**src/rtl/mips_muldiv_seq.sv**
```systemverilog
// Iterative MIPS HI/LO multiply/divide: 1 bit per cycle, WIDTH+2 edges accept-to-done, op_ready only in IDLE.
// MULDIV_EARLY_TERM_EN: multiplies leave RUN once the remaining multiplier bits are all zero.
module mips_muldiv_seq #(
  parameter int WIDTH = 32
) (
  input  logic             clk,
  input  logic             reset,
  input  logic             clk_enable,
  input  logic             op_valid,
  output logic             op_ready,
  input  logic [2:0]       op_code,
  input  logic [WIDTH-1:0] op_a,
  input  logic [WIDTH-1:0] op_b,
  input  logic             cancel,
  output logic             busy,
  output logic             done,
  output logic             div_by_zero,
  output logic [WIDTH-1:0] hi,
  output logic [WIDTH-1:0] lo
);

  localparam int CW = $clog2(WIDTH);

  typedef enum logic [1:0] {IDLE, RUN, FIX, DONE} state_t;

  state_t             state;
  logic [CW-1:0]      cnt;
  logic [2*WIDTH-1:0] acc;   // mul: product accumulator; div: remainder in low bits
  logic [2*WIDTH-1:0] sh;    // mul: shifted multiplicand; div: divisor in low bits
  logic [WIDTH-1:0]   mq;    // mul: remaining multiplier; div: dividend in, quotient out
  logic               is_div;
  logic               neg_q;
  logic               neg_r;

  logic               a_neg, b_neg;
  logic [WIDTH-1:0]   a_mag, b_mag;
  logic [WIDTH:0]     partial, diff, rem_nxt;
  logic               q_bit;
  logic               run_last;
  logic [2*WIDTH-1:0] prod;
  logic [WIDTH-1:0]   res_hi, res_lo;

  assign op_ready = (state == IDLE);
  assign busy     = (state == RUN) || (state == FIX);

  always_comb begin
    a_neg = ~op_code[0] & op_a[WIDTH-1];
    b_neg = ~op_code[0] & op_b[WIDTH-1];
    a_mag = a_neg ? -op_a : op_a;
    b_mag = b_neg ? -op_b : op_b;
  end

  // Restoring step: shift the next dividend bit into the remainder and trial-subtract.
  always_comb begin
    partial = {acc[WIDTH-1:0], mq[WIDTH-1]};
    q_bit   = (partial >= {1'b0, sh[WIDTH-1:0]});
    diff    = partial - {1'b0, sh[WIDTH-1:0]};
    rem_nxt = q_bit ? diff : partial;
  end

`ifdef MULDIV_EARLY_TERM_EN
  assign run_last = (cnt == CW'(WIDTH-1)) || (!is_div && ((mq >> 1) == '0));
`else
  assign run_last = (cnt == CW'(WIDTH-1));
`endif

  always_comb begin
    prod   = neg_q ? -acc : acc;
    res_hi = prod[2*WIDTH-1:WIDTH];
    res_lo = prod[WIDTH-1:0];
    if (is_div) begin
      res_lo = neg_q ? -mq : mq;
      res_hi = neg_r ? -acc[WIDTH-1:0] : acc[WIDTH-1:0];
    end
  end

  always_ff @(posedge clk or negedge reset) begin
    if (!reset) begin
      state       <= IDLE;
      cnt         <= '0;
      acc         <= '0;
      sh          <= '0;
      mq          <= '0;
      is_div      <= 1'b0;
      neg_q       <= 1'b0;
      neg_r       <= 1'b0;
      hi          <= '0;
      lo          <= '0;
      done        <= 1'b0;
      div_by_zero <= 1'b0;
    end else if (clk_enable) begin
      done        <= 1'b0;
      div_by_zero <= 1'b0;
      unique case (state)
        IDLE: begin
          if (op_valid) begin
            case (op_code)
              3'b000, 3'b001, 3'b010, 3'b011: begin
                if (op_code[1] && (op_b == '0)) begin
                  state       <= DONE;
                  done        <= 1'b1;
                  div_by_zero <= 1'b1;
                end else begin
                  state  <= RUN;
                  cnt    <= '0;
                  acc    <= '0;
                  is_div <= op_code[1];
                  neg_q  <= a_neg ^ b_neg;
                  neg_r  <= a_neg;
                  sh     <= {{WIDTH{1'b0}}, (op_code[1] ? b_mag : a_mag)};
                  mq     <= op_code[1] ? a_mag : b_mag;
                end
              end
              3'b100:  hi <= op_a;
              3'b101:  lo <= op_a;
              default: ;
            endcase
          end
        end
        RUN: begin
          if (cancel) begin
            state <= IDLE;
          end else begin
            cnt <= cnt + CW'(1);
            if (is_div) begin
              acc <= {{(WIDTH-1){1'b0}}, rem_nxt};
              mq  <= {mq[WIDTH-2:0], q_bit};
            end else begin
              acc <= acc + (mq[0] ? sh : '0);
              sh  <= sh << 1;
              mq  <= mq >> 1;
            end
            if (run_last) state <= FIX;
          end
        end
        FIX: begin
          state <= IDLE;
          if (!cancel) begin
            hi   <= res_hi;
            lo   <= res_lo;
            done <= 1'b1;
          end
        end
        DONE: state <= IDLE;
      endcase
    end
  end

endmodule
```
**config.mk**
```make
export PLATFORM = asap7
export DESIGN_NAME = mips_muldiv_seq
export DESIGN_NICKNAME = d
export VERILOG_FILES = /design/src/rtl/mips_muldiv_seq.sv
export SDC_FILE = /design/constraint.sdc
export NUM_CORES = 1
export LEC_CHECK = 0
export BUFFER_PORTS_ARGS = -buffer_cell BUFx4_ASAP7_75t_R
export CORE_ASPECT_RATIO = 1.4
export CORE_MARGIN = 2
export CORE_UTILIZATION = 51
export CORNER = TC
export CTS_CLUSTER_SIZE = 8
export DETAILED_ROUTE_END_ITERATION = 12
export GPL_TIMING_DRIVEN = 1
export PLACE_DENSITY = 0.7
export SYNTH_ARGS = -nofsm -noshare
export SYNTH_HDL_FRONTEND = slang
export SYNTH_SLANG_ARGS = --single-unit
```
**constraint.sdc**
```tcl
# times in ps, capacitances in fF
create_clock -name clk -period 990 [get_ports clk]
set_input_delay 99 -clock clk [delete_from_list [all_inputs] [get_ports clk]]
set_output_delay 99 -clock clk [all_outputs]
set_load 1 [all_outputs]
```
**asap7_excerpts/config.mk**
```make
# Some lines of asap7/config.mk
# The design's config.mk overrides what is set with ?=.
export DONT_USE_CELLS          = *x1p*_ASAP7* *xp*_ASAP7*
export DONT_USE_CELLS          += SDF* ICG*
export IO_PLACER_H             ?= M4
export IO_PLACER_V             ?= M5
export PLACE_DENSITY ?= 0.60
export MIN_ROUTING_LAYER       ?= M2
export MIN_CLK_ROUTING_LAYER   ?= M4
export MAX_ROUTING_LAYER       ?= M7
```
**asap7_excerpts/tech.lef**
```lef
# Some lines of asap7/lef/asap7_tech_1x_201209.lef
LAYER M2
  TYPE ROUTING ;
  DIRECTION HORIZONTAL ;
  WIDTH 0.018 ;
  PITCH 0.045 0.036 ;
END M2
LAYER M3
  TYPE ROUTING ;
  DIRECTION VERTICAL ;
  PITCH 0.036 ;
  WIDTH 0.018 ;
END M3
LAYER M4
  TYPE ROUTING ;
  DIRECTION HORIZONTAL ;
  PITCH 0.048 ;
  WIDTH 0.024 ;
END M4
LAYER M5
  TYPE ROUTING ;
  DIRECTION VERTICAL ;
  PITCH 0.048 ;
  WIDTH 0.024 ;
END M5
LAYER M6
  TYPE ROUTING ;
  DIRECTION HORIZONTAL ;
  PITCH 0.064 ;
  WIDTH 0.032 ;
END M6
LAYER M7
  TYPE ROUTING ;
  DIRECTION VERTICAL ;
  PITCH 0.064 ;
  WIDTH 0.032 ;
  TYPE ROUTING ;
  DIRECTION VERTICAL ;
END M7
# Some lines of asap7/lef/asap7sc7p5t_28_R_1x_220121a.lef
SITE asap7sc7p5t
  CLASS CORE ;
  SIZE 0.054 BY 0.270 ;
END asap7sc7p5t
```
**asap7_excerpts/setRC.tcl**
```tcl
# Some lines of asap7/setRC.tcl
# Resistance in kohm and capacitance in fF, per um of wire. Final timing uses extracted values instead.
set_layer_rc -layer M2 -resistance 4.62311E-02 -capacitance 1.84542E-01
set_layer_rc -layer M3 -resistance 3.63251E-02 -capacitance 1.53955E-01
set_layer_rc -layer M4 -resistance 2.03083E-02 -capacitance 1.89434E-01
set_layer_rc -layer M5 -resistance 1.93005E-02 -capacitance 1.71593E-01
set_layer_rc -layer M6 -resistance 1.18619E-02 -capacitance 1.76146E-01
set_layer_rc -layer M7 -resistance 1.25311E-02 -capacitance 1.47030E-01
set_wire_rc -signal -resistance 3.23151E-02 -capacitance 1.73323E-01
set_wire_rc -clock -resistance 5.13971E-02 -capacitance 1.44549E-01
```
**asap7_excerpts/cells.lib**
```liberty
/* An excerpt, not the whole library; the values are those that the flow read. Cells: for some kinds
   of gate, the type with the most instances after synthesis (run 1). Some cells of the worst setup
   path after synthesis (run 1) are included. Some of that path's arcs have their delay table, in
   full. Of an arc's conditions, only those that set its delay on the path are kept. All files have
   the units and conditions of the first. Everything else is left out. */
/* asap7/lib/NLDM/asap7sc7p5t_AO_RVT_TT_nldm_211120.lib.gz */
library (asap7sc7p5t_AO_RVT_TT_nldm_211120) {
  delay_model : table_lookup;
  capacitive_load_unit (1,ff);
  leakage_power_unit : "1pW";
  time_unit : "1ps";
  voltage_unit : "1V";
  nom_temperature : 25;
  nom_voltage : 0.7;
  operating_conditions (PVT_0P7V_25C) {
    process : 1;
    temperature : 25;
    voltage : 0.7;
  }
  lu_table_template (delay_template_7x7_x1) {
    variable_1 : input_net_transition;
    variable_2 : total_output_net_capacitance;
  }
  cell (AO21x1_ASAP7_75t_R) {
    area : 0.08748;
    leakage_power () {
      value : 121.333;
    }
    pin (Y) {
      direction : output;
      function : "(A1 * A2) + (B)";
      timing () {
        related_pin : "A2";
        timing_sense : positive_unate;
        timing_type : combinational;
        cell_fall (delay_template_7x7_x1) {
          index_1 ("5, 10, 20, 40, 80, 160, 320");
          index_2 ("0.72, 1.44, 2.88, 5.76, 11.52, 23.04, 46.08");
          values ( \
            "18.8993, 21.9158, 27.1458, 36.7926, 55.5609, 92.9036, 167.492", \
            "20.3209, 23.341, 28.467, 38.1198, 56.8965, 94.2451, 168.837", \
            "23.3386, 26.3504, 31.5679, 41.2373, 60.0472, 97.4092, 171.982", \
            "28.2761, 31.4172, 36.8163, 46.514, 65.2414, 102.576, 177.176", \
            "35.1346, 38.3814, 43.853, 53.7463, 72.7057, 110.02, 184.604", \
            "44.605, 48.0888, 53.7249, 63.6852, 82.6602, 120.276, 195.039", \
            "57.8188, 61.7924, 67.9445, 78.1838, 97.1148, 134.594, 209.28" \
          );
        }
      }
    }
    pin (A1) {
      direction : input;
      capacitance : 0.556025;
    }
    pin (A2) {
      direction : input;
      capacitance : 0.57002;
    }
    pin (B) {
      direction : input;
      capacitance : 0.570737;
    }
  }
}
/* asap7/lib/NLDM/asap7sc7p5t_INVBUF_RVT_TT_nldm_220122.lib.gz */
library (asap7sc7p5t_INVBUF_RVT_TT_nldm_211120) {
  lu_table_template (delay_template_7x7_x1) {
    variable_1 : input_net_transition;
    variable_2 : total_output_net_capacitance;
  }
  cell (BUFx2_ASAP7_75t_R) {
    area : 0.0729;
    leakage_power () {
      value : 136.426;
    }
    pin (Y) {
      direction : output;
      function : "A";
      timing () {
        related_pin : "A";
        timing_sense : positive_unate;
        timing_type : combinational;
        cell_fall (delay_template_7x7_x1) {
          index_1 ("5, 10, 20, 40, 80, 160, 320");
          index_2 ("1.44, 2.88, 5.76, 11.52, 23.04, 46.08, 92.16");
          values ( \
            "18.469, 21.5177, 26.7805, 36.4587, 55.2937, 92.8053, 167.651", \
            "20.1543, 23.2247, 28.4881, 38.1668, 57.0363, 94.5265, 169.396", \
            "23.8343, 26.8191, 32.0155, 41.7962, 60.6564, 98.2173, 173.081", \
            "30.2713, 33.4216, 38.7057, 48.4234, 67.1997, 104.667, 179.54", \
            "39.1506, 42.5447, 48.1008, 57.9234, 76.8625, 114.324, 189.127", \
            "51.4428, 55.2048, 61.1634, 71.2342, 90.1515, 127.804, 202.553", \
            "67.8243, 72.1925, 78.8022, 89.4095, 108.375, 145.638, 220.33" \
          );
        }
      }
    }
    pin (A) {
      direction : input;
      capacitance : 0.534279;
    }
  }
  cell (INVx1_ASAP7_75t_R) {
    area : 0.04374;
    leakage_power () {
      value : 51.1588;
    }
    pin (Y) {
      direction : output;
      function : "!A";
    }
    pin (A) {
      direction : input;
      capacitance : 0.619928;
    }
  }
}
/* asap7/lib/NLDM/asap7sc7p5t_SIMPLE_RVT_TT_nldm_211120.lib.gz */
library (asap7sc7p5t_SIMPLE_RVT_TT_nldm_211120) {
  lu_table_template (delay_template_7x7_x1) {
    variable_1 : input_net_transition;
    variable_2 : total_output_net_capacitance;
  }
  cell (FAx1_ASAP7_75t_R) {
    area : 0.20412;
    pin (CON) {
      direction : output;
      function : "(!A * !B) + (!A * !CI) + (!B * !CI)";
      timing () {
        related_pin : "CI";
        timing_sense : negative_unate;
        timing_type : combinational;
        when : "(!A * B)";
        cell_rise (delay_template_7x7_x1) {
          index_1 ("5, 10, 20, 40, 80, 160, 320");
          index_2 ("0.72, 1.44, 2.88, 5.76, 11.52, 23.04, 46.08");
          values ( \
            "18.5292, 24.3588, 35.7799, 58.4032, 103.493, 193.529, 373.62", \
            "20.0723, 25.8776, 37.3081, 60.1437, 105.255, 195.299, 375.353", \
            "23.0903, 28.9828, 40.3977, 63.193, 108.287, 198.24, 378.392", \
            "29.4827, 35.5839, 47.0042, 69.6555, 114.823, 204.723, 384.704", \
            "38.4409, 46.6601, 60.2238, 83.0802, 127.573, 217.715, 398.184", \
            "50.8361, 61.5532, 79.7082, 108.747, 155.583, 244.996, 424.536", \
            "67.4513, 81.5754, 105.874, 144.815, 205.82, 300.854, 479.231" \
          );
        }
      }
    }
    pin (SN) {
      direction : output;
      function : "(A * B * !CI) + (A * !B * CI) + (!A * B * CI) + (!A * !B * !CI)";
    }
    pin (A) {
      direction : input;
      capacitance : 1.82696;
    }
    pin (B) {
      direction : input;
      capacitance : 1.99671;
    }
    pin (CI) {
      direction : input;
      capacitance : 1.49446;
    }
  }
  cell (XNOR2x2_ASAP7_75t_R) {
    area : 0.16038;
    leakage_power () {
      value : 236.537;
    }
    pin (Y) {
      direction : output;
      function : "(A * B) + (!A * !B)";
    }
    pin (A) {
      direction : input;
      capacitance : 0.972655;
    }
    pin (B) {
      direction : input;
      capacitance : 0.940348;
    }
  }
}
```
[The excerpt's cells in the synthesized netlist (run 1)]
Cells by type
  AO21x1: count 417, total area 36.479 µm²
  XNOR2x2: count 299, total area 47.954 µm²
  BUFx2: count 290, total area 21.141 µm²
  INVx1: count 242, total area 10.585 µm²
  FAx1: count 2, total area 0.408 µm²
  other types (39): count 2347, total area 311.502 µm²
  total: count 3597, total area 428.069 µm²

[Worst setup path after synthesis (run 1), arc by arc]
Ideal clock, no wire load.
Launch
  kind: reg2reg
  launch clock arrival: 0.0 ps
Arc by arc
  DFFASRHQNx1: pins CLK to QN, edges rise to fall, input transition 0.0 ps, fanout 2, load 1.11 fF, cell delay 53.8 ps, arrival at the output 53.8 ps
  BUFx3: pins A to Y, edges fall to fall, input transition 24.8 ps, fanout 10, load 7.93 fF, cell delay 32.0 ps, arrival at the output 85.7 ps
  BUFx3: pins A to Y, edges fall to fall, input transition 22.4 ps, fanout 10, load 6.98 fF, cell delay 30.1 ps, arrival at the output 115.9 ps
  BUFx2: pins A to Y, edges fall to fall, input transition 20.3 ps, fanout 10, load 7.31 fF, cell delay 34.7 ps, arrival at the output 150.6 ps
  BUFx2: pins A to Y, edges fall to fall, input transition 28.8 ps, fanout 10, load 7.20 fF, cell delay 37.4 ps, arrival at the output 188.0 ps
  BUFx2: pins A to Y, edges fall to fall, input transition 28.6 ps, fanout 10, load 4.89 fF, cell delay 33.3 ps, arrival at the output 221.3 ps
  BUFx2: pins A to Y, edges fall to fall, input transition 21.2 ps, fanout 10, load 6.64 fF, cell delay 33.9 ps, arrival at the output 255.2 ps
  BUFx2: pins A to Y, edges fall to fall, input transition 26.6 ps, fanout 10, load 7.31 fF, cell delay 36.9 ps, arrival at the output 292.1 ps
  BUFx2: pins A to Y, edges fall to fall, input transition 28.9 ps, fanout 10, load 7.94 fF, cell delay 38.7 ps, arrival at the output 330.8 ps
  BUFx2: pins A to Y, edges fall to fall, input transition 31.0 ps, fanout 10, load 7.47 fF, cell delay 38.6 ps, arrival at the output 369.4 ps
  OR3x1: pins B to Y, edges fall to fall, input transition 29.5 ps, fanout 1, load 1.49 fF, cell delay 36.9 ps, arrival at the output 406.3 ps
  FAx1: pins CI to CON, edges fall to rise, input transition 17.7 ps, fanout 2, load 1.59 fF, cell delay 29.5 ps, arrival at the output 435.8 ps
  INVx1: pins A to Y, edges rise to fall, input transition 50.0 ps, fanout 4, load 2.29 fF, cell delay 23.7 ps, arrival at the output 459.5 ps
  OR4x1: pins D to Y, edges fall to fall, input transition 26.6 ps, fanout 1, load 0.57 fF, cell delay 39.8 ps, arrival at the output 499.3 ps
  OA21x2: pins B to Y, edges fall to fall, input transition 13.1 ps, fanout 2, load 2.01 fF, cell delay 21.0 ps, arrival at the output 520.2 ps
  AO31x2: pins A3 to Y, edges fall to fall, input transition 13.3 ps, fanout 3, load 1.50 fF, cell delay 22.7 ps, arrival at the output 542.9 ps
  AO221x1: pins B2 to Y, edges fall to fall, input transition 9.5 ps, fanout 4, load 2.61 fF, cell delay 37.0 ps, arrival at the output 579.9 ps
  AO221x1: pins B2 to Y, edges fall to fall, input transition 24.5 ps, fanout 3, load 1.71 fF, cell delay 37.6 ps, arrival at the output 617.5 ps
  AO21x1: pins A2 to Y, edges fall to fall, input transition 18.8 ps, fanout 2, load 1.73 fF, cell delay 27.1 ps, arrival at the output 644.6 ps
  AND2x2: pins B to Y, edges fall to fall, input transition 16.4 ps, fanout 3, load 3.01 fF, cell delay 26.4 ps, arrival at the output 671.0 ps
  XOR2x2: pins B to Y, edges fall to rise, input transition 15.1 ps, fanout 2, load 1.52 fF, cell delay 36.3 ps, arrival at the output 707.3 ps
  AO21x1: pins A2 to Y, edges rise to rise, input transition 13.1 ps, fanout 1, load 0.58 fF, cell delay 18.6 ps, arrival at the output 725.9 ps
  OA21x2: pins A2 to Y, edges rise to rise, input transition 10.2 ps, fanout 1, load 0.56 fF, cell delay 19.8 ps, arrival at the output 745.6 ps
End of the path
  data arrival time: 745.6 ps
  data required time: 971.1 ps
  slack: 225.5 ps

==> results of run 1 <==
## worst max-delay path, delay by kind of cell, from the launching register on
family | cells | cell delay (ps)
AOI/OAI and AO/OA | 7 | 236
and+or+nand+nor | 4 | 146
buffers and inverters | 2 | 116
DFF | 1 | 63
## state kept, by name (all words and copies together) (netlist names)
signal,cells
acc,64
neg_q,1
is_div,1
sh,64
div_by_zero,1
lo,32
mq,32
done,1
state,2
hi,32
neg_r,1
cnt,5
## layer usage
layer	track usage, %	vias up	wire length, um
M7	0.263	-	27
M6	0	8	1
M5	3.94	8	583
M4	3.03	321	1470
M3	32.9	2694	7420
M2	27.8	20300	3930
M1	-	12700	-
## where the power goes
group | internal (mW) | switching (mW)
Sequential | 0.385 | 0.203
Combinational | 1.08 | 1.09
Clock | 0.238 | 0.140
## per-stage QoR
step	cells	util (%)	hold WS, ps	cell area [um^2]
2_1_floorplan	3832	-	56.0	438
3_3_place_gp	3948	53.0	58.3	440
3_5_place_dp	3948	53.0	58.3	440
4_1_cts	3987	54.4	12.7	452
5_1_grt	3987	54.4	12.2	452
6_report	3987	54.4	11.7	452
## placed cells by master (no fill, tap or decap), drive strengths merged, types with 2 or more instances in the layout
cell	netlist	routed
AND2	199	199
AND3	141	141
AND4	46	46
AND5	15	15
AO21	417	417
AO211	7	7
AO22	36	36
AO221	30	30
AO222	2	2
AO31	8	8
AO32	31	31
AO33	3	3
AOI21	73	73
AOI211	17	17
AOI221	2	2
BUF	311	212
DFFASRHQN	236	236
FA	2	2
INV	242	243
MAJ	89	89
NAND2	234	234
NAND3	4	4
NOR2	132	132
NOR3	12	12
OA21	227	227
OA211	195	195
OA22	8	8
OA31	9	9
OAI21	91	91
OAI22	41	41
OR2	126	126
OR3	197	197
OR4	47	47
OR5	20	20
TIEHI	1	236
XNOR2	299	299
XOR2	44	44
## path summary, 6_finish.rpt
path                             from       to  slack (ps)  depth (start not counted)
max                             mq[0]  acc[63]         305                         13
min                             reset   sh[33]          12                          1
max reg2reg                     mq[0]  acc[63]         305                         13
min reg2reg                    lo[23]   lo[23]          59                          1
max in group asynchronous       reset    lo[4]         800                          2
min in group clk           clk_enable     done          37                          3
## layout make-up
class                   instances  area share, %
well taps                     252           1.63
multi-input cells            2807           67.5
tie cells                     236           2.28
inverters                     242           2.35
clock inverters                 2          0.113
clock buffers                  37           2.46
repair buffers                175           3.92
flip-flops and latches        236           19.8
## cells by family after synthesis
logic type / share of synthesized area (%)
buffers and inverters: 7.85
other: 0.0102
adders and majority gates: 2.82
and+or+nand+nor: 24.8
xor gates and xnor gates: 12.9
DFF: 20.9
AOI/OAI and AO/OA: 30.7
==> metrics.txt, run 1 <==
status finished with violations; failing checks slew limit; I/O pin total 140; post-cts hold buffer count 0; initial DRC count 1017; Fill cells 4667; WL per Instance approximately 3.4 um; Worst EP required 1072 ps; crit-path max FO 119; Syn. warnings 1; NumNets Final approximately 3800; post-route setup TNS 0 ps; Clock Skew between 10 and 15 ps; register area share after synthesis 20.9%; CTS tree done; first-pass GRT wire length 19.0 mm; hold crit path type primary input to asynchronous set/reset pin; Leak 392 nW; Mean Syn Cell Area 0.119 um^2; RSZ-0062 raised after global routing false; Slew Viols, Final between 100 and 150; Skew-Pair Late Insertion Delay 97 ps; clk root buf BUFx8; Top FF cell, synth DFFASRHQNx1; routed vias 36000; Num Clock Sinks ~240; vias per cell 9.04; Final setup viols 0; synth cell count leaders 417 x AO21x1, 299 x XNOR2x2, 290 x BUFx2; Post-Synthesis Cell Area about 430 um^2; synthesized flop and latch total 236; Die X 28.5 um; Clk pin slew, worst setup/hold paths 12 ps; startpoint types flop; top-area cell type share of the netlist area 20.9%; H-tree depth 2; max_slew headroom -43.6%; total power 3.13 mW; fmax 1460 MHz; Post CTS Setup Buffer Count 0; antenna diode count 0; worst-path cell chain BUFx6f > BUFx10 > NOR2x1 > AND2x2 > OAI21x1 > AO21x1 > AO22x1 > OR2x2 > NOR3x1 > AOI221x1 > OA211x2 > OA211x2 > AO221x1; largest net degree at the start of global routing 120; CP max stage cell BUFx10; share of layout cells above drive strength 1 38.4%; Unique masters post-synth 44; row cnt 126; max_cap viols 0; Hold Vio Cnt, Final 0; maximum buffer depth of the clock tree 3; fin crit period 685 ps; Port-buffer cells between 100 and 150; Tightest Pin Transition 459 ps; total gr overflow 0; DRT antenna net count 0; pre-CTS setup slack 337 ps; first drt pass iteration count 4; critical path class flop to flop; crit end category flop; area grow syn2layout 5.61%; vias in the first global route 30300; Reg area a little under 90 um^2; count leader, synth AO21x1; Peak supply drop 3.41 mV; power density over the cells 6930 mW/mm^2; post-CTS sizing 0; gr usage total roughly 14%; Total Die Area 0.00109 mm^2; slowest stage delay, CP 73 ps; CP dominant cell by count OA211x2; asr flop ratio synth 100%; gp weighted congestion 0.659; ranking of synthesized cells by area DFFASRHQNx1 21%, XNOR2x2 11%, AO21x1 8.5%; CTS Buf Count 35; multi-input logic area approximately 300 um^2; Core Area 830 um^2; cell count after synthesis 3597; Die H 38.3 um; final wirelength between 10 and 15 mm; Post-DP HPWL 10.3 mm; Initial Utilization 51.6%; Synth area leader DFFASRHQNx1; worst setup margin between 300 and 400 ps; fin crit share 69.2%; critical path arrival between 700 and 800 ps; residual DRC count 0
(Power assumes the default switching activity.)
==> run 2, diff against run 1 <==
ABC_AREA = 1   (was default)
clock period = 670 ps   (was 990 ps; I/O delays follow)
==> run 2 against run 1 <==
The run still ends with slew limit unresolved. Wire length is 1.9% higher. Critical path type is now flop to output port. Worst setup slack lost 250 ps. Power is 45% higher. Synthesized cell count rose by 7.1%. Via count down 0.76%. Sequential power rose by 29%. First-iteration DRC count fell by 28%. Global-route usage up 0.25 points.
==> metrics.txt, run 2 <==
top-area cell type share of the netlist area 20.7% (-0.21 points); area grow syn2layout 6.97%; I/O pin total 140 (unchanged); gp weighted congestion 0.684 (+3.9%); cell count after synthesis 3851 (+7.1%); maximum buffer depth of the clock tree 3 (unchanged); post-CTS sizing 0 (unchanged); Top FF cell, synth DFFASRHQNx1; synthesized flop and latch total 236 (unchanged); Synth area leader DFFASRHQNx1; crit end category output port; CP dominant cell by count INVx1; total power 4.55 mW (+45%); fmax 1630 MHz; slowest stage delay, CP 132 ps (+59 ps); residual DRC count 0 (unchanged); Adder-Cell Fraction of Synth Area 0.155% (-2.7 points); Hold Vio Cnt, Final 0 (unchanged); Clock Skew 12.6 ps (+1.71 ps); startpoint types flop; first drt pass iteration count 4 (unchanged); largest family of logic cells by synthesized area compound AO/OA/AOI/OAI gates; hold crit path type primary input to flop; Total Die Area 0.00110 mm^2 (+0.91%); largest net degree at the start of global routing 102 (-15%); failing checks slew limit; Post-DP HPWL 11.2 mm (+8.7%); Final Non-Filler Cells 4338 (+8.8%); share of layout cells above drive strength 1 21.4% (-17 points); CTS Buf Count 35 (unchanged); initial DRC count 735 (-28%); critical path class flop to output port; H-tree depth 2 (unchanged); Die H 38.5 um (+0.47%); Num Clock Sinks 236 (unchanged); Leak 379 nW (-3.5%); Syn. warnings 1 (unchanged); Initial Utilization 51.4% (-0.10 points); Slew Viols, Final 20 (-81%); CP max stage cell INVx1; XOR/XNOR Fraction of Synth Area 5.71% (-7.1 points); row cnt 127 (+0.79%); Skew-Pair Late Insertion Delay 97 ps (about the same); register area share after synthesis 20.7% (-0.21 points); crit-path max FO 69 (-42%); synth cell count leaders 502 x INVx1, 420 x NOR2x1, 379 x OAI21x1; CTS tree done; max_cap viols 0 (unchanged); count leader, synth INVx1; DRT antenna net count 0 (unchanged); Core Area 841 um^2 (+1.2%); routed vias 35800 (-0.76%); WL per Instance 3.16 um (-6.3%); Post CTS Setup Buffer Count 0 (unchanged); Post-Synthesis Cell Area 433 um^2 (+1.0%); NumNets Final 4156 (+9.2%); Port-buffer cells 139 (unchanged); first-pass GRT wire length 19.5 mm (+2.4%); compound-cell area share of the yosys netlist 35.7% (+5.0 points); worst-path cell chain INVx1 > NOR2x1 > BUFx3 > INVx1 > NAND2x1 > BUFx4; final wirelength 13.7 mm (+1.9%); Clk pin slew, worst setup/hold paths 11 ps (about the same); status finished with violations; Simple-Gate Fraction of Synth Area 28.6% (+3.8 points); Mean Syn Cell Area 0.112 um^2 (-5.6%); Worst EP required 603 ps (-469 ps); Reg area 89.5 um^2 (unchanged); Die X 28.6 um (+0.45%); DP Cell Count 4296 (+8.8%); clk root buf BUFx8; fin crit share 91.6%; cell family with most CP delay buffers and inverters; Fill cells 4823 (+3.3%); max_slew headroom -2.51% (+41 points); power density over the cells 9840 mW/mm^2 (+42%); ranking of synthesized cells by area DFFASRHQNx1 21%, OAI21x1 10%, NOR2x1 8.5%; most frequent cells in the layout 497 x INVx1, 420 x NOR2x1, 379 x OAI21x1; multi-input logic area 304 um^2 (-0.40%); Tightest Pin Transition 328 ps (-131 ps); vias in the first global route 31200 (+3.0%); Peak supply drop 4.34 mV (+27%); Final Util 55.0% (+0.59 points); vias per cell 8.25 (-8.8%); gr usage total 14.4% (+0.25 points); critical path arrival 547 ps (-220 ps); Unique masters post-synth 45 (+2.3%); asr flop ratio synth 100% (unchanged); post-route setup TNS 0 ps (unchanged); antenna diode count 0 (unchanged); Final setup viols 0 (unchanged); fin crit period 614 ps; RSZ-0062 raised after global routing false; post-cts hold buffer count 3 (+3); Buffers & Inverters on Critical Path 4 (+2); leading cell type in the layout, fill and taps excluded INVx1; total gr overflow 0 (unchanged); Regs by FF count acc (64), sh (64); final hold slack 7.47 ps (-4.20 ps)
[run 2: changes by cell type after synthesis, moves of 192 or more]
cell | before | now
XNOR2x2 | 299 | 48
AOI21x1 | 73 | 301
INVx1 | 242 | 502
OA211x2 | 195 | 3
NOR2x1 | 132 | 420
OAI21x1 | 91 | 379
[run 2: worst paths after layout]
| kind | from | end | slack (ps) | cells past startpoint |
|---|---|---|---|---|
| max | state[0] | busy | 56 | 6 |
| min | clk_enable | done | 7 | 2 |
| max reg2reg | mq[0] | acc[63] | 114 | 13 |
| min reg2reg | cnt[3] | cnt[3] | 57 | 1 |
| max in group asynchronous | reset | cnt[3] | 489 | 4 |
| min in group asynchronous | reset | hi[13] | 11 | 3 |
[run 2: stage by stage]
step	setup WS, ps	cell area (um^2)
final	56.5	463
after global routing	36.5	463
after CTS	69.2	463
after detailed placement	150	451
after global placement	154	451
after floorplan	262	443
[run 2: cells by family after synthesis]
group,after synthesis
adder cells (fa/ha/maj),4
other,1
flip-flops,236
AND/OR/NAND/NOR,1331
XOR/XNOR,154
AO/OA/AOI/OAI,1405
buffers and inverters,720
[run 2: power by group]
group	internal, mW	total (mW)	switching [mW]	leakage (nW)
sequential	0.562	0.760	0.198	38.9
clock	0.343	0.545	0.202	17.6
combinational	1.29	3.25	1.95	322
total	2.20	4.55	2.35	379
[run 2: worst reg2reg max path, stage delays in order, from the launching register on]
cell and delay [ps]:
DFFASRHQNx1 109, BUFx10 59, OR3x1 94, NAND2x1 23, INVx1 29, NAND2x1 33, NOR2x1 28, NAND2x1 33
NOR2x1 27, NAND2x1 23, AOI21x1 23, NOR3x1 23, OAI21x1 12, NAND2x1 15
[run 2: per-layer routing]
layer | track usage [%] | wire length (um)
M2 | 27.9 | 4010
M3 | 32.8 | 7350
M4 | 2.41 | 1300
M5 | 6.51 | 1020
M6 | 0 | 0
M7 | 0 | 0
[run 2: layout make-up]
type	instances	area share (%)
Clock buffer	36	2.34
Timing Repair Buffer	171	3.86
Clock inverter	3	0.129
Multi-Input combinational cell	2894	65.6
Inverter	508	4.86
Sequential cell	236	19.3
Tap cell	254	1.60
Tie cell	236	2.23
==> run 3, diff against run 2 <==
CORE_ASPECT_RATIO = default   (was 1.4)
SLEW_MARGIN = 20   (was default)
==> run 3 against run 2 <==
The flow now finishes without violations. Global-route usage fell by 0.13 points. First-iteration DRC count fell by 1.9%. Fmax rose by 9.0%. Largest power group unchanged.
==> metrics.txt, run 3 (same netlist as run 2, synthesis figures left out) <==
Num Clock Sinks 236 (unchanged); fin crit share 84.0% (-7.6 points); RSZ-0062 raised after global routing false; row cnt 107 (-16%); CTS Buf Count 35 (unchanged); Initial Utilization 51.5% (+0.082 points); vias in the first global route 30900 (-1.0%); Port-buffer cells 139 (unchanged); H-tree depth 2 (unchanged); post-CTS sizing 0 (unchanged); M2 usage 31.4% (+3.6 points); Die X 33.1 um (+16%); DRT antenna net count 0 (unchanged); reg2reg setup slack 107 ps (-6 ps); Slew Viols, Final 0 (-100%); worst-path cell chain BUFx6f > BUFx24 > OR3x1 > NAND2x1 > INVx1 > NAND2x1 > NOR2x1 > AND2x2 > NAND2x1 > NOR2x1 > AND2x2 > NOR2x1 > XNOR2x2 > OAI21x1; initial DRC count 721 (-1.9%); design area 466 um^2 (+0.66%); Skew-Pair Late Insertion Delay 94 ps (-3 ps); Post CTS Setup Buffer Count 0 (unchanged); Hold Vio Cnt, Final 0 (unchanged); NumNets Final 4162 (+0.14%); vias per cell 8.31 (+0.75%); post-cts hold buffer count 1 (-2); Worst EP required 732 ps (+129 ps); I/O pin total 140 (unchanged); routing usage on M3 29.3% (-3.5 points); Post-DP HPWL 11.0 mm (-1.5%); critical path arrival 624 ps (+78 ps); critical path class flop to flop; startpoint types flop; clk root buf BUFx8; reg2reg end acc[59]; status finished clean; max_cap viols 0 (unchanged); Total Die Area 0.00110 mm^2 (-0.30%); post-route setup TNS 0 ps (unchanged); fin crit period 563 ps (-50.6 ps); gr usage total 14.3% (-0.13 points); Worst R2R Path Depth 14 (+1); leading cell type in the layout, fill and taps excluded INVx1; Final setup viols 0 (unchanged); first drt pass iteration count 4 (unchanged); total gr overflow 0 (unchanged); Tightest Pin Transition 254 ps (-73.7 ps); gp weighted congestion 0.681 (-0.44%); area grow syn2layout 7.68%; GR peak layer M2; slowest stage delay, CP 73 ps (-59 ps); routed vias 36200 (+1.2%); residual DRC count 0 (unchanged); Clk pin slew, worst setup/hold paths 10 ps (about the same); maximum buffer depth of the clock tree 3 (unchanged); first-pass GRT wire length 19.4 mm (-0.13%); share of layout cells above drive strength 1 21.5% (+0.12 points); WL per Instance 3.12 um (-1.2%); CTS tree done; dpl cell area 452 um^2 (+0.11%); most frequent cells in the layout 497 x INVx1, 420 x NOR2x1, 379 x OAI21x1; Die H 33.1 um (-14%); Clock Skew 9.85 ps (-2.70 ps); largest net degree at the start of global routing 114 (+12%); M4 routed WL 1.90 mm (+46%); CP max stage cell DFFASRHQNx1; Core Area 839 um^2 (-0.16%); Leak 384 nW (+1.3%); power density over the cells 9840 mW/mm^2 (about the same); crit end category flop; M2 WL 4.44 mm (+11%); Worst R2R Start mq[0]; Regs by FF count acc (64), sh (64); Peak supply drop 4.66 mV (+7.3%); hold crit path type primary input to asynchronous set/reset pin; crit-path max FO 58 (-16%); global routing usage on M4 4.82% (+2.4 points); antenna diode count 0 (unchanged); WL M3 6.61 mm (-10%); max_slew headroom 20.5% (+23 points); final wirelength 13.6 mm (-0.76%); fmax 1780 MHz (+9.0%)
-- run 3: final cells by class --
class / instances / area [um^2]
clock buffer: 36 / 10.8
clock inverter: 3 / 0.598
sequential: 236 / 89.5
timing repair buffer: 177 / 20.5
tap: 268 / 7.81
multi-input combinational: 2894 / 304
inverter: 508 / 22.5
tie: 236 / 10.3
fill: 4791 / 374
-- run 3: per-stage QoR --
step / std cells / hold slack (ps) / power [mW] / worst slack (ps) / utilization, %
floorplan: 4086 / 45.8 / 3.46 / 262 / -
global placement: 4311 / 56.7 / 3.94 / 160 / 53.8
detailed placement: 4311 / 56.8 / 3.96 / 159 / 53.8
CTS: 4351 / 2.22 / 4.50 / 152 / 55.2
global route: 4358 / 2.94 / 4.71 / 104 / 55.5
finish: 4358 / 3.27 / 4.59 / 107 / 55.5
-- run 3: per-layer routing --
metal | up-vias | part of all wire (%)
M1 | 13000 | -
M2 | 20000 | 33
M3 | 2858 | 49
M4 | 381 | 14
M5 | 14 | 4.5
M6 | 6 | 0.022
M7 | - | 0.10
-- run 3: how the worst max path moves through the flow --
stage | startpoint | end | slack [ps] | cells after the start
global placement | mq[0] | acc[59] | 160 | 13
CTS | mq[0] | acc[59] | 152 | 13
finish | mq[0] | acc[59] | 107 | 14
floorplan | mq[0] | acc[59] | 262 | 14
global route | mq[0] | acc[59] | 104 | 14
detailed placement | op_b[1] | acc[22] | 159 | 16
-- run 3: power by group --
group,total [mW],internal (mW),leakage (nW),switching [mW]
logic,3.29,1.32,327,1.97
registers,0.754,0.562,38.9,0.192
clock network,0.546,0.343,17.6,0.203
-- run 3: critical path, delay by kind of cell (launching register included) --
kind,cells,cell delay (ps)
AOI/OAI and AO/OA,1,12
xor gates and xnor gates,1,37
buffers and inverters,3,119
DFF,1,73
and+or+nand+nor,9,232
